<file path="src/rtl/downsample_mc.sv">
// Multi-channel programmable decimator: pick-first or boxcar-sum per group of
// accepted samples, qualified by a valid strobe on a single clock.
module downsample_mc #(
   parameter int unsigned W       = 14,
   parameter int unsigned NCH     = 2,
   parameter int unsigned DEC_MAX = 20,
   parameter int unsigned DEC_W   = 5,
   parameter int unsigned GW      = 5
) (
   input  logic                      clk_i,
   input  logic                      rst_n,
   input  logic                      en_i,
   input  logic                      mode_i,
   input  logic [DEC_W-1:0]          dec_i,
   input  logic                      valid_i,
   input  logic [NCH*W-1:0]          data_i,
   output logic                      valid_o,
   output logic [NCH*(W+GW)-1:0]     data_o
);

   localparam int unsigned OWO = W + GW;

   logic [DEC_W-1:0]   cnt_q, cnt_d;
   logic [DEC_W-1:0]   dec_q, dec_d;
   logic               mode_q, mode_d;
   logic [NCH*OWO-1:0] acc_q, acc_d;
   logic               valid_d;
   logic [NCH*OWO-1:0] data_d;

   logic               accept_c;
   logic               start_c;
   logic               last_c;
   logic               mode_cur_c;
   logic [DEC_W-1:0]   dec_in_c;
   logic [DEC_W-1:0]   dec_cur_c;
   logic [NCH*OWO-1:0] acc_nxt_c;

   // Clamp the requested factor into 1..DEC_MAX
   always_comb begin
      dec_in_c = dec_i;
      if (dec_i == '0) begin
         dec_in_c = DEC_W'(1);
      end else if (dec_i > DEC_W'(DEC_MAX)) begin
         dec_in_c = DEC_W'(DEC_MAX);
      end
   end

   // Group bookkeeping: factor and mode come from the inputs only at group start
   always_comb begin
      accept_c   = valid_i & en_i;
      start_c    = (cnt_q == '0);
      dec_cur_c  = start_c ? dec_in_c : dec_q;
      mode_cur_c = start_c ? mode_i : mode_q;
      last_c     = (cnt_q == (dec_cur_c - DEC_W'(1)));
   end

   // Per-channel accumulator update including the sample being accepted now
   always_comb begin
      acc_nxt_c = acc_q;
      for (int unsigned ch = 0; ch < NCH; ch++) begin
         if (start_c) begin
            acc_nxt_c[ch*OWO +: OWO] = {{GW{data_i[ch*W + W - 1]}}, data_i[ch*W +: W]};
         end else if (mode_cur_c) begin
            acc_nxt_c[ch*OWO +: OWO] = acc_q[ch*OWO +: OWO]
                                     + {{GW{data_i[ch*W + W - 1]}}, data_i[ch*W +: W]};
         end
      end
   end

   // Next-state and output values
   always_comb begin
      cnt_d   = cnt_q;
      dec_d   = dec_q;
      mode_d  = mode_q;
      acc_d   = acc_q;
      valid_d = 1'b0;
      data_d  = data_o;
      if (!en_i) begin
         cnt_d = '0;
         acc_d = '0;
      end else if (accept_c) begin
         acc_d = acc_nxt_c;
         if (start_c) begin
            dec_d  = dec_in_c;
            mode_d = mode_i;
         end
         if (last_c) begin
            cnt_d   = '0;
            valid_d = 1'b1;
            data_d  = acc_nxt_c;
         end else begin
            cnt_d = cnt_q + DEC_W'(1);
         end
      end
   end

   // State and output registers with synchronous active-low reset
   always_ff @(posedge clk_i) begin
      if (!rst_n) begin
         cnt_q   <= '0;
         dec_q   <= DEC_W'(1);
         mode_q  <= 1'b0;
         acc_q   <= '0;
         valid_o <= 1'b0;
         data_o  <= '0;
      end else begin
         cnt_q   <= cnt_d;
         dec_q   <= dec_d;
         mode_q  <= mode_d;
         acc_q   <= acc_d;
         valid_o <= valid_d;
         data_o  <= data_d;
      end
   end

endmodule

</file>
<file path="config.mk">
export PLATFORM = ihp-sg13g2
export DESIGN_NAME = downsample_mc
export DESIGN_NICKNAME = d
export VERILOG_FILES = /design/src/rtl/downsample_mc.sv
export SDC_FILE = /design/constraint.sdc
export NUM_CORES = 1
export LEC_CHECK = 0
export BUFFER_PORTS_ARGS = -buffer_cell sg13g2_buf_4
export CORE_MARGIN = 17
export CORE_UTILIZATION = 49
export CTS_CLUSTER_DIAMETER = 120
export DETAILED_ROUTE_END_ITERATION = 7
export PLACE_DENSITY = 0.68
export SLEW_MARGIN = 10
export SYNTH_ARGS = -nofsm -noshare
export SYNTH_HDL_FRONTEND = slang
export SYNTH_SLANG_ARGS = --single-unit
export TNS_END_PERCENT = 50
</file>
<file path="constraint.sdc">
create_clock -name clk_i -period 2.41 [get_ports clk_i]
set_clock_uncertainty 0.05 [all_clocks]
set_input_delay 0.241 -clock clk_i [delete_from_list [all_inputs] [get_ports clk_i]]
set_output_delay 0.241 -clock clk_i [all_outputs]
set_load 0.03 [all_outputs]
</file>
; ---- Word-level counts from Yosys, hierarchy flattened
; Index checks and enable logic that the tools add are counted.
; W data, S select, Z words.
[word_totals]
regBits = 88
inputBits = 38
n_memories = 0
romBits = 0
mem_bits_rw = 0
output_inout_bits = 39
latch_bits = 0
[classes]
mux = 10
bitwise = 1
n_eq_ne = 1
reduce_logical = 6
n_lt_le_gt_ge = 1
n_addsub = 4
mul = 0
div_mod_pow = 0
shifts = 0
[op_table]
columns = op, n
row1 = $mux W19, 4
row2 = $add A19 B19 Y19, 2
row3 = $mux W5, 4
row4 = $logic_not A5 Y1, 2
row5 = $reduce_and A3 Y1, 2
row6 = $add A5 B1 Y5 const B, 1
row7 = $eq A5 B5 Y1, 1
row8 = $gt A5 B5 Y1 const B, 1
row9 = $sub A5 B1 Y5 const B, 1
row10 = $reduce_and A2 Y1, 2
row11 = $mux W1, 2
row12 = $and A1 B1 Y1, 1

; ---- Logic depth before layout (Yosys ltp)
; Gate-level depths: netlist of the first run.
[logic_depth]
depth_word = 7
depth_mapped = 15
mapped_depth_nobuf = 11

; ---- Worst setup path before layout of the first run
; OpenSTA, ideal clock, no wires.
[synth_timing]
kind = input port to flip-flop
start = input port data_i[15]
end = register data_o[35]
n_path_buf = 3
required_time_ns = 2.222
path_slack_ns = 0.201
arrival_ns = 2.021
stages = 14
cell_sequence = buf_2 > a22oi_1 > a221oi_1 > or4_1 > buf_2 > a21o_1 > buf_4 > o21ai_1 > a221oi_1 > nor3_2 > mux2_1 > a221oi_1 > nor2_1 > a221oi_1
[synth_via]
elab_chain_cells = 3
[synth_lines]
columns = item, line_no
row1 = from (decl), 16  ; input logic [NCH*W-1:0] data_i,
row2 = $add A19 B19 Y19, 65  ; + {{GW{data_i[ch*W + W - 1]}}, data_i[ch*W +: W]};
row3 = $mux W19, 63  ; end else if (mode_cur_c) begin
row4 = $mux W19, 61  ; if (start_c) begin
row5 = to (signal assigned), 112  ; data_o <= data_d;
row6 = to (decl), 18  ; output logic [NCH*(W+GW)-1:0] data_o
; No other way between the ends.
; A chain may end at the register's enable or synchronous reset.

; ---- Worst setup path after layout of the first run
[layout_timing]
start = register cnt_q[0]
end = register data_o[23]
[layout_via]
elab_chain_cells = 5
elab_cells_between_ends = 8
[layout_lines]
columns = item, line_no
row1 = from (decl), 23  ; logic [DEC_W-1:0] cnt_q, cnt_d;
row2 = from (signal assigned), 107  ; cnt_q <= cnt_d;
row3 = $logic_not A5 Y1, 51  ; start_c = (cnt_q == '0);
row4 = $mux W5, -
row5 = $sub A5 B1 Y5, 54  ; last_c = (cnt_q == (dec_cur_c - DEC_W'(1)));
row6 = $eq A5 B5 Y1, 54
row7 = $reduce_and A3 Y1 (no source line), -
; Parallel ways exist; a longest one is shown, timed or not.

==> results of run 1 <==
[registers in the layout (all words and copies together), names as in the netlist]
name     flops
acc_q       38
cnt_q        5
data_o      38
dec_q        5
mode_q       1
valid_o      1
[cell type report]
type                            instances  share of cell area, %
Multi-Input combinational cell        771                   48.8
Timing Repair Buffer                  163                   11.5
Clock inverter                          8                  0.285
Tie cell                               88                   4.18
Inverter                               59                   2.11
Clock buffer                           17                   4.90
Sequential cell                        88                   28.2
[through the flow]
| stage | setup slack, ns | std cells | hold slack (ns) | power, W | utilization, % |
|---|---|---|---|---|---|
| finish | 0.208 | 1194 | 0.0789 | 0.00397 | 59.5 |
| detailed placement | 0.161 | 1169 | 0.239 | 0.00247 | 56.4 |
| global route | 0.0146 | 1194 | 0.0577 | 0.00411 | 59.5 |
| global placement | 0.204 | 1169 | 0.235 | 0.00247 | 56.4 |
| CTS | 0.180 | 1194 | 0.0546 | 0.00399 | 59.5 |
| floorplan | 0.201 | 1109 | 0.229 | 0.00235 | - |
[power by group]
group	switching (W)	total, W	internal, W
logic	0.000263	0.000422	0.000158
registers	0.0000239	0.00204	0.00202
clock network	0.000499	0.00150	0.00100
total	0.000786	0.00397	0.00318
[cells by family after synthesis]
| group | after synthesis | share of synthesized area [%] |
|---|---|---|
| buf+inv | 162 | 8.62 |
| other cells | 1 | 0.0563 |
| simple gates | 439 | 29.1 |
| mux | 35 | 4.93 |
| flops | 88 | 33.5 |
| xor+xnor | 15 | 1.69 |
| compound gates | 282 | 22.1 |
[placed cells by master, fill, tap and decap left out, types with 29 or more instances in the layout]
master and instances:
a21oi_1 102, nand2_1 112, nand3_1 41, a221oi_1 32
nor2_1 136, nor3_1 46, tiehi 88, mux2_1 35
inv_1 66, o21ai_1 105, buf_1 82, and2_1 29
buf_4 77, dfrbpq_1 88
[metal layers]
layer | part of all wire (%) | vias to the layer above
Metal4 | 5.0 | 2
Metal1 | - | 3835
Metal3 | 43 | 233
Metal5 | 0.031 | -
Metal2 | 52 | 3316
[how the worst min path moves through the flow]
stage	slack [ns]	start	to	cells after the start
final	0.08	valid_i	acc_q[32]	2
after detailed placement	0.24	data_o[11]	data_o[11]	2
after floorplan	0.23	dec_q[2]	dec_q[2]	2
after CTS	0.05	valid_i	acc_q[32]	2
after global placement	0.23	data_o[11]	data_o[11]	2
after global routing	0.06	valid_i	acc_q[32]	2
==> parameters.txt, run 1 <==
Parameter                              Value

Finish
  Multi-input logic area    7450 µm²
  Fin area    15,300 µm²
  Fillcell total    1,478
  Final-stage net count    1,226
  Layout overhead on the synthesized area    18.6%
  Proportion of layout cells with a drive suffix above 1    9.30%
  Number of diodes    0
  FF/Latch Area    4310 µm²

Global route
  Routing usage on Metal3    15.6%
  Total congestion overflow after global routing    0
  Global-route usage over all layers    10.1%
  Metal4 GRT Util    0.333%
  Wire length of the first global-routing pass    45,700 µm
  Global routing's busiest layer    Metal2
  Antenna violations before repair    0
  Vias in the first global route    7,251
  GR Metal2 Demand/Resource    25.5%
  Largest net degree at the start of global routing    17

STA
  Number of pins with negative max-slew slack in the final report    0
  Worst rel slew slack    89.1%
  Final TNS setup    0 ns
  Final setup violation count    0
  Final period demand of the worst path    2.20 ns
  Unrepaired setup endpoints after global routing    no
  Ratio of final minimum period to clock period    91.4%
  Number of max-fanout violations in the final report    1
  Upper clock frequency limit    454 MHz
  Final hold violation count    0
  Transition time at the pin with the least slew margin    0.274 ns

Detailed routing
  Count of routing violations after the opening detailed-route iteration    559
  Metal4 layer wire length in the routed design    1430 µm
  Pre-Repair DR Iteration Count    4
  Wire length on Metal2    15,000 µm
  Detailed Route WL    28,700 µm
  Routed len/inst    24.0 µm
  Total vias in the final route    7,386
  Metal3 wire length    12,300 µm
  Count of nets left with antenna violations after detail routing    0
  Total DRC errors in the routed layout    0
  Via density per instance    6.19

Floorplanning
  Overall die width    196 µm
  Tapcells    0
  Die Y    196 µm
  I/O Pins    77
  Initial Utilization    50.2%
  Area inside the core boundary    25,700 µm²
  # rows    42
  Total die area    38,500 µm²

Synthesis
  Cell area after synthesis    12,900 µm²
  Syn avg cell area    12.6 µm²
  Gate Count Post-Synth    1,022
  Leading cell types by count after synthesis    136 x nor2_1, 112 x nand2_1, 105 x o21ai_1, 102 x a21oi_1, 90 x buf_1
  Proportion of synthesized chip area in sequential cells    33.5%
  Cell variety after synth    35
  Flip-flop and latch count after synthesis    88
  Top cell type by total area after synthesis    dfrbpq_1
  Top flip-flop cell by instance count after synthesis    dfrbpq_1
  Number of synthesis warnings    1
  Synth top area share    33.5%
  Most frequent cell after synthesis    nor2_1
  Top cells by area in the synthesized netlist    dfrbpq_1 33%, nor2_1 7.7%, o21ai_1 7.4%, a21oi_1 7.2%, nand2_1 6.3%

Outcome
  Status    complete, but fails checks
  Violated checks    max-fanout violations

Run
  Number of max-capacitance violations reported    0

Worst setup path
  Critical path class    reg -> reg
  Source of the critical timing path    cnt_q[0]
  Setup crit end kind    flop
  Logic depth of the worst register-to-register path    13
  Crit-path slowest cell    or4_1
  Crit start category    flop
  Bufs and invs on worst path    2
  Launching point of the worst reg2reg path    cnt_q[0]
  Critical R2R Capture    data_o[23]
  Largest stage delay on the critical path    0.25 ns
  Top cell family by delay on the critical path    simple AND/OR/NAND/NOR gates
  Cells traversed along the worst timing path    or4_1 > nor2_1 > o21ai_1 > nor4_2 > mux2_1 > a22oi_1 > nor2_2 > nand2_1 > buf_8 > buf_1 > nand2_1 > o21ai_1 > and2_1
  Required @ worst endpoint    2.54 ns
  Largest fanout on the critical path    8
  Logic depth of the worst path, buffers included    13
  Data arrival, critical path    2.34 ns
  Reg-to-reg slack, setup    0.21 ns
  Capturing instance or port of the critical path    data_o[23]

Placement
  Detailed-placement wirelength estimate    22,300 µm
  Final weighted congestion in routability-driven placement    0.489
  Quantity of I/O buffers inserted on ports    76
  Post-Place Cell Area    14,500 µm²

Clock tree
  CTS tree    done
  # resized after CTS    0
  CTS sink cnt    88
  Worst-case clock buffer depth    2
  Post-CTS Hold Fix Bufs    0
  Clock insertion delay at the later pin of the skew report    0.30 ns
  CTS buffer count    17
  Clock transition at the register clock pins on the worst setup and hold paths after CTS    0.03 ns
  H-tree levels    4
  Setup Fix Bufs, Post-CTS    0
  Clk Tree Root Cell    buf_8

Power and ir drop
  Cell leakage power    718 nW
  IR Drop Worst-Case VDD    4.01 mV
  PD cells    260 nW/µm²

Worst hold path
  Hold crit path type    in -> reg
Power figures use the tool's default switching activity.
==> inputs of run 2 (changes only) <==
Settings changed: PLACE_DENSITY 0.68 to 0.8.
==> run 2 against run 1 <==
Net effect:
- the flow still finishes with violations (max-fanout violations)
- die area unchanged
- global-route usage decreased by 0.18 points
- sequential share of layout area down 0.10 points
- worst hold slack worse by 0.0097 ns
- register-to-register slack worse by 0.03 ns
- setup slack worse by 0.030 ns
- sequential power barely moved
- power fell by 0.19%
- cell count rose by 0.25%
- fmax is 1.3% lower
- clock power about the same
- critical endpoint is now data_o[37]
==> parameters.txt, run 2 (synthesis results as in run 1) <==
Parameter                              Value

Detailed routing
  Total vias in the final route    7,403 (+0.23%)
  Total DRC errors in the routed layout    0 (unchanged)
  Via density per instance    6.18 (about the same)
  Count of routing violations after the opening detailed-route iteration    619 (+11%)
  Routed len/inst    23.5 µm (-2.2%)
  Count of nets left with antenna violations after detail routing    0 (unchanged)
  Detailed Route WL    28,100 µm (-2.0%)
  Pre-Repair DR Iteration Count    4 (unchanged)

Floorplanning
  Total die area    38,500 µm² (unchanged)
  Tapcells    0 (unchanged)
  Initial Utilization    50.2% (unchanged)
  Die Y    196 µm (unchanged)
  I/O Pins    77 (unchanged)
  # rows    42 (unchanged)
  Area inside the core boundary    25,700 µm² (unchanged)
  Overall die width    196 µm (unchanged)

Global route
  Global-route usage over all layers    9.88% (-0.18 points)
  Antenna violations before repair    0 (unchanged)
  Metal4 GRT Util    0.0460% (-0.29 points)
  Global routing's busiest layer    Metal2
  Total congestion overflow after global routing    0 (unchanged)
  GR Metal2 Demand/Resource    25.3% (-0.14 points)
  Routing usage on Metal3    15.3% (-0.29 points)
  Largest net degree at the start of global routing    17 (unchanged)
  Wire length of the first global-routing pass    45,400 µm (-0.69%)
  Vias in the first global route    7,186 (-0.90%)

Finish
  Most frequent cells in the layout    136 x nor2_1, 112 x nand2_1, 105 x o21ai_1
  Largest regs    acc_q x38, data_o x38
  Final-stage net count    1,229 (+0.24%)
  Layout overhead on the synthesized area    19.1%
  Most frequent standard cell in the layout excluding fill and tap cells    nor2_1
  Number of diodes    0 (unchanged)
  Proportion of layout cells with a drive suffix above 1    9.44% (+0.14 points)
  Fillcell total    1,466 (-0.81%)

Clock tree
  Clk Tree Root Cell    buf_8
  CTS tree    done
  Post-CTS Hold Fix Bufs    0 (unchanged)
  CTS sink cnt    88 (unchanged)
  Worst-case clock buffer depth    2 (unchanged)
  CTS buffer count    17 (unchanged)
  Clock transition at the register clock pins on the worst setup and hold paths after CTS    0.03 ns (about the same)
  H-tree levels    4 (unchanged)
  Clock insertion delay at the later pin of the skew report    0.30 ns (about the same)

Worst setup path
  Cells traversed along the worst timing path    a22oi_1 > a221oi_1 > or4_1 > a21o_1 > o21ai_1 > a221oi_1 > nor3_2 > buf_2 > mux2_1 > xnor2_1 > o21ai_1 > a21oi_1
  Critical path class    reg -> reg
  Crit start category    flop
  Setup crit end kind    flop
  Launching point of the worst reg2reg path    acc_q[19]
  Required @ worst endpoint    2.53 ns (about the same)
  Largest fanout on the critical path    5 (-3)
  Data arrival, critical path    2.35 ns (about the same)
  Source of the critical timing path    acc_q[19]
  Largest stage delay on the critical path    0.24 ns (about the same)
  Crit-path slowest cell    or4_1

STA
  Final period demand of the worst path    2.23 ns (+0.0297 ns)
  Worst rel slew slack    89.5% (+0.39 points)
  Number of pins with negative max-slew slack in the final report    0 (unchanged)
  Number of max-fanout violations in the final report    1 (unchanged)
  Transition time at the pin with the least slew margin    0.264 ns (-0.00969 ns)
  Final TNS setup    0 ns (unchanged)
  Upper clock frequency limit    448 MHz (-1.3%)
  Ratio of final minimum period to clock period    92.6% (+1.2 points)
  Unrepaired setup endpoints after global routing    no
  Final setup violation count    0 (unchanged)
  Final hold violation count    0 (unchanged)

Placement
  Quantity of I/O buffers inserted on ports    76 (unchanged)
  Detailed-placement wirelength estimate    21,900 µm (-1.6%)
  Final weighted congestion in routability-driven placement    0.487 (-0.57%)

Worst hold path
  Hold Crit Start    rst_n
  Hold crit path type    in -> reg

Run
  Number of max-capacitance violations reported    0 (unchanged)

Power and ir drop
  IR Drop Worst-Case VDD    4.78 mV (+19%)
  Sum of internal, switching and leakage power    0.00396 W (-0.19%)
  PD cells    258 nW/µm² (-0.54%)
  Cell leakage power    714 nW (-0.53%)

Outcome
  Status    complete, but fails checks
  Violated checks    max-fanout violations
-- run 2: changes by cell type in the layout (fill, tap and decap cells not counted), sizes merged --
cell	before	now
buf	180	183
-- run 2: metal layers --
| layer | vias to the layer above | wire [µm] | part of all wire (%) |
|---|---|---|---|
| Metal3 | 258 | 11900 | 42 |
| Metal4 | 7 | 1530 | 5.4 |
| Metal1 | 3845 | - | - |
| Metal2 | 3293 | 14600 | 52 |
| Metal5 | - | 32 | 0.11 |
-- run 2: final cells by class --
| class | count | area, µm² | area share, % |
|---|---|---|---|
| flip-flops and latches | 88 | 4310 | 28.1 |
| clock inverters | 8 | 43.5 | 0.284 |
| clock buffers | 17 | 749 | 4.89 |
| multi-input cells | 771 | 7460 | 48.6 |
| inverters | 59 | 323 | 2.11 |
| tie cells | 88 | 639 | 4.16 |
| repair buffers | 166 | 1810 | 11.8 |
-- run 2: worst paths after layout --
path	slack, ns	to	cells after the start
setup / recovery	0.18	data_o[37]	12
hold / removal	0.07	data_o[32]	3
setup reg to reg	0.18	data_o[37]	12
hold reg to reg	0.24	data_o[11]	2
-- run 2: timing repair --
item                                    4_1_cts  5_1_grt
setup buffers                                 0        6
endpoints found under the setup margin        0        5
endpoints found under the hold margin         0        0
gates resized for setup                       0        1
-- run 2: per-stage QoR --
step / cell area (µm²) / setup WS [ns] / util (%) / hold WS (ns) / std cells
after CTS: 15300 / 0.146 / 59.5 / 0.0503 / 1191
after global placement: 14500 / 0.135 / 56.4 / 0.232 / 1166
final: 15300 / 0.178 / 59.7 / 0.0692 / 1197
after global routing: 15300 / 0.00432 / 59.7 / 0.0583 / 1197
after floorplan: 13500 / 0.201 / - / 0.229 / 1109
after detailed placement: 14500 / 0.0986 / 56.4 / 0.230 / 1166
-- run 2: where the power goes --
part           total [W]  switching (W)  internal [W]
Sequential       0.00204      0.0000248       0.00202
Clock            0.00149       0.000489       0.00100
Combinational   0.000424       0.000263      0.000160
-- run 2: critical path: cells and delay by family, from the launching register on --
| kind | cells | cell delay, ns |
|---|---|---|
| mux | 1 | 0.19 |
| compound gates | 7 | 0.95 |
| xor+xnor | 1 | 0.11 |
| simple gates | 2 | 0.45 |
| buf+inv | 1 | 0.14 |
| flops | 1 | 0.21 |
==> inputs of run 3 (changes only) <==
Settings changed: CORE_ASPECT_RATIO from default to 0.7, SLEW_MARGIN 10 to default.
==> run 3 against run 2 <==
Net effect:
- the flow still finishes with violations (max-fanout violations)
- die area grew 0.46%
- register-to-register slack lost 0.02 ns
- non-clock buffer count decreased by 3
- clock-buffer cell count unchanged
- core utilization rose by 0.12 points
- first-iteration DRC count down 11%
- clock power hardly changed
- setup slack got worse by 0.017 ns
- sequential power is essentially flat
- largest power group unchanged
==> parameters.txt, run 3 (synthesis results as in run 1) <==
Parameter                              Value

Global route
  Total congestion overflow after global routing    0 (unchanged)
  Antenna violations before repair    0 (unchanged)
  Wire length of the first global-routing pass    47,100 µm (+3.6%)
  Vias in the first global route    7,469 (+3.9%)
  Global-route usage over all layers    10.3% (+0.38 points)
  Largest net degree at the start of global routing    17 (unchanged)

Detailed routing
  Count of nets left with antenna violations after detail routing    0 (unchanged)
  Metal4 layer wire length in the routed design    1400 µm (-8.4%)
  Via density per instance    6.32 (+2.2%)
  Count of routing violations after the opening detailed-route iteration    554 (-11%)
  Routed len/inst    24.8 µm (+5.5%)
  Total DRC errors in the routed layout    0 (unchanged)
  Pre-Repair DR Iteration Count    5 (+1)
  Detailed Route WL    29,600 µm (+5.2%)
  Total vias in the final route    7,550 (+2.0%)
  Wire length on Metal2    14,000 µm (-4.3%)
  Metal3 wire length    14,200 µm (+19%)

Clock tree
  Post-CTS Hold Fix Bufs    0 (unchanged)
  Clk Tree Root Cell    buf_8
  H-tree levels    4 (unchanged)
  CTS tree    done
  CTS sink cnt    88 (unchanged)
  Setup Fix Bufs, Post-CTS    0 (unchanged)
  CTS buffer count    17 (unchanged)
  Clock transition at the register clock pins on the worst setup and hold paths after CTS    0.03 ns (about the same)
  Worst-case clock buffer depth    2 (unchanged)
  Clock insertion delay at the later pin of the skew report    0.30 ns (about the same)

STA
  Ratio of final minimum period to clock period    93.3% (+0.70 points)
  Transition time at the pin with the least slew margin    0.331 ns (+0.0675 ns)
  Final period demand of the worst path    2.25 ns (+0.0170 ns)
  Number of max-fanout violations in the final report    1 (unchanged)
  Upper clock frequency limit    445 MHz (-0.75%)
  Final hold violation count    0 (unchanged)
  Final TNS setup    0 ns (unchanged)
  Number of pins with negative max-slew slack in the final report    0 (unchanged)
  Unrepaired setup endpoints after global routing    no
  Setup ws final    0.161 ns (-0.0170 ns)
  Worst rel slew slack    86.8% (-2.7 points)
  Final setup violation count    0 (unchanged)

Floorplanning
  Tapcells    0 (unchanged)
  I/O Pins    77 (unchanged)
  Overall die width    228 µm (+16%)
  Area inside the core boundary    25,600 µm² (-0.35%)
  Initial Utilization    50.3% (+0.17 points)
  # rows    35 (-17%)
  Total die area    38,600 µm² (+0.46%)
  Die Y    170 µm (-14%)

Power and ir drop
  IR Drop Worst-Case VDD    5.18 mV (+8.2%)
  PD cells    259 nW/µm² (+0.46%)
  Seq pwr share    51.4% (-0.2 points)
  Sw Pwr    0.000791 W (+1.8%)
  Part of the power in combinational logic    10.8% (about the same)
  P_int    0.00318 W (about the same)
  Clock power frac    37.7% (about the same)
  Cell leakage power    722 nW (+1.0%)
  Switching portion of total power    19.9% (+0.28 points)

Worst hold path
  Sink of the worst hold path    data_o[13]
  Hold crit path type    in -> reg
  Worst Hold Depth    2 (-1)
  Hold Crit Start    rst_n

Run
  Number of max-capacitance violations reported    0 (unchanged)

Worst setup path
  Critical path class    reg -> reg
  Launching point of the worst reg2reg path    acc_q[1]
  Required @ worst endpoint    2.55 ns (+0.02 ns)
  Setup crit end kind    flop
  Logic depth of the worst register-to-register path    12 (unchanged)
  Reg-to-reg slack, setup    0.16 ns (-0.02 ns)
  Crit start category    flop
  Largest fanout on the critical path    7 (+2)
  Critical R2R Capture    data_o[14]
  Data arrival, critical path    2.39 ns (+0.04 ns)

Finish
  Most frequent cells in the layout    136 x nor2_1, 112 x nand2_1, 105 x o21ai_1
  Most frequent standard cell in the layout excluding fill and tap cells    nor2_1
  Final-stage net count    1,226 (-0.24%)
  Fillcell total    1,422 (-3.0%)
  Number of diodes    0 (unchanged)
  Proportion of layout cells with a drive suffix above 1    9.80% (+0.36 points)
  Layout overhead on the synthesized area    18.9%
  Largest regs    acc_q x38, data_o x38

Placement
  Detailed-placement wirelength estimate    23,700 µm (+7.9%)
  Final weighted congestion in routability-driven placement    0.494 (+1.5%)
  Worst setup slack before clock tree synthesis    0.102 ns (+0.00385 ns)
  Quantity of I/O buffers inserted on ports    76 (unchanged)

Outcome
  Violated checks    max-fanout violations
  Status    complete, but fails checks
-- run 3: cell count changes in the layout (fill, tap and decap cells not counted), sizes merged --
cell / previous run / this run
buf: 183 / 180
-- run 3: how the worst max path moves through the flow --
stage	startpoint	endpoint	slack, ns
after floorplan	data_i[15]	data_o[35]	0.20
after global placement	data_i[15]	data_o[28]	0.20
after detailed placement	data_i[1]	data_o[14]	0.10
after CTS	acc_q[1]	data_o[14]	0.18
after global routing	acc_q[1]	acc_q[17]	0.04
final	acc_q[1]	data_o[14]	0.16
-- run 3: power groups by stage --
| stage | clock network, W | logic [W] | registers [W] |
|---|---|---|---|
| after floorplan | 0 | 0.000300 | 0.00205 |
| after global placement | 0 | 0.000409 | 0.00206 |
| after detailed placement | 0 | 0.000418 | 0.00206 |
| after CTS | 0.00152 | 0.000420 | 0.00204 |
| after global routing | 0.00157 | 0.000475 | 0.00204 |
| final | 0.00150 | 0.000431 | 0.00204 |
-- run 3: layout make-up --
class	count	area [µm²]	share of cell area, %
Clock buffer	17	749	4.89
Inverter	59	323	2.11
Multi-Input combinational cell	771	7460	48.7
Timing Repair Buffer	163	1790	11.7
Clock inverter	8	43.5	0.284
Sequential cell	88	4310	28.2
Tie cell	88	639	4.17
-- run 3: worst max-delay path, stage by stage (launching register included) --
cell,delay [ns]
dfrbpq_1,0.22
nor2_1,0.13
o21ai_1,0.15
a21o_1,0.18
a221oi_1,0.22
or3_1,0.18
a21oi_1,0.17
nor3_2,0.16
buf_1,0.20
mux2_1,0.20
a22oi_1,0.11
o21ai_1,0.09
and2_1,0.08
-- run 3: timing repair --
action / CTS / global route
resized for setup: 0 / 2
endpoints found under the hold margin: 0 / 0
setup endpoints to repair: 0 / 3
-- run 3: routing by layer --
metal | track usage (%) | part of all wire [%] | vias to the layer above
Metal5 | 0 | 0.16 | -
Metal4 | 0.239 | 4.7 | 10
Metal3 | 17.8 | 48 | 302
Metal2 | 23.6 | 47 | 3405
Metal1 | - | - | 3833
-- run 3: through the flow --
step / hold slack (ns) / total power [W] / cell area (µm²) / instances / util [%]
final: 0.0569 / 0.00397 / 15300 / 1194 / 59.8
after global routing: 0.0235 / 0.00409 / 15300 / 1194 / 59.8
after CTS: 0.0237 / 0.00398 / 15300 / 1194 / 59.8
after detailed placement: 0.233 / 0.00248 / 14500 / 1169 / 56.7
after global placement: 0.227 / 0.00247 / 14500 / 1169 / 56.7
after floorplan: 0.229 / 0.00235 / 13500 / 1109 / -
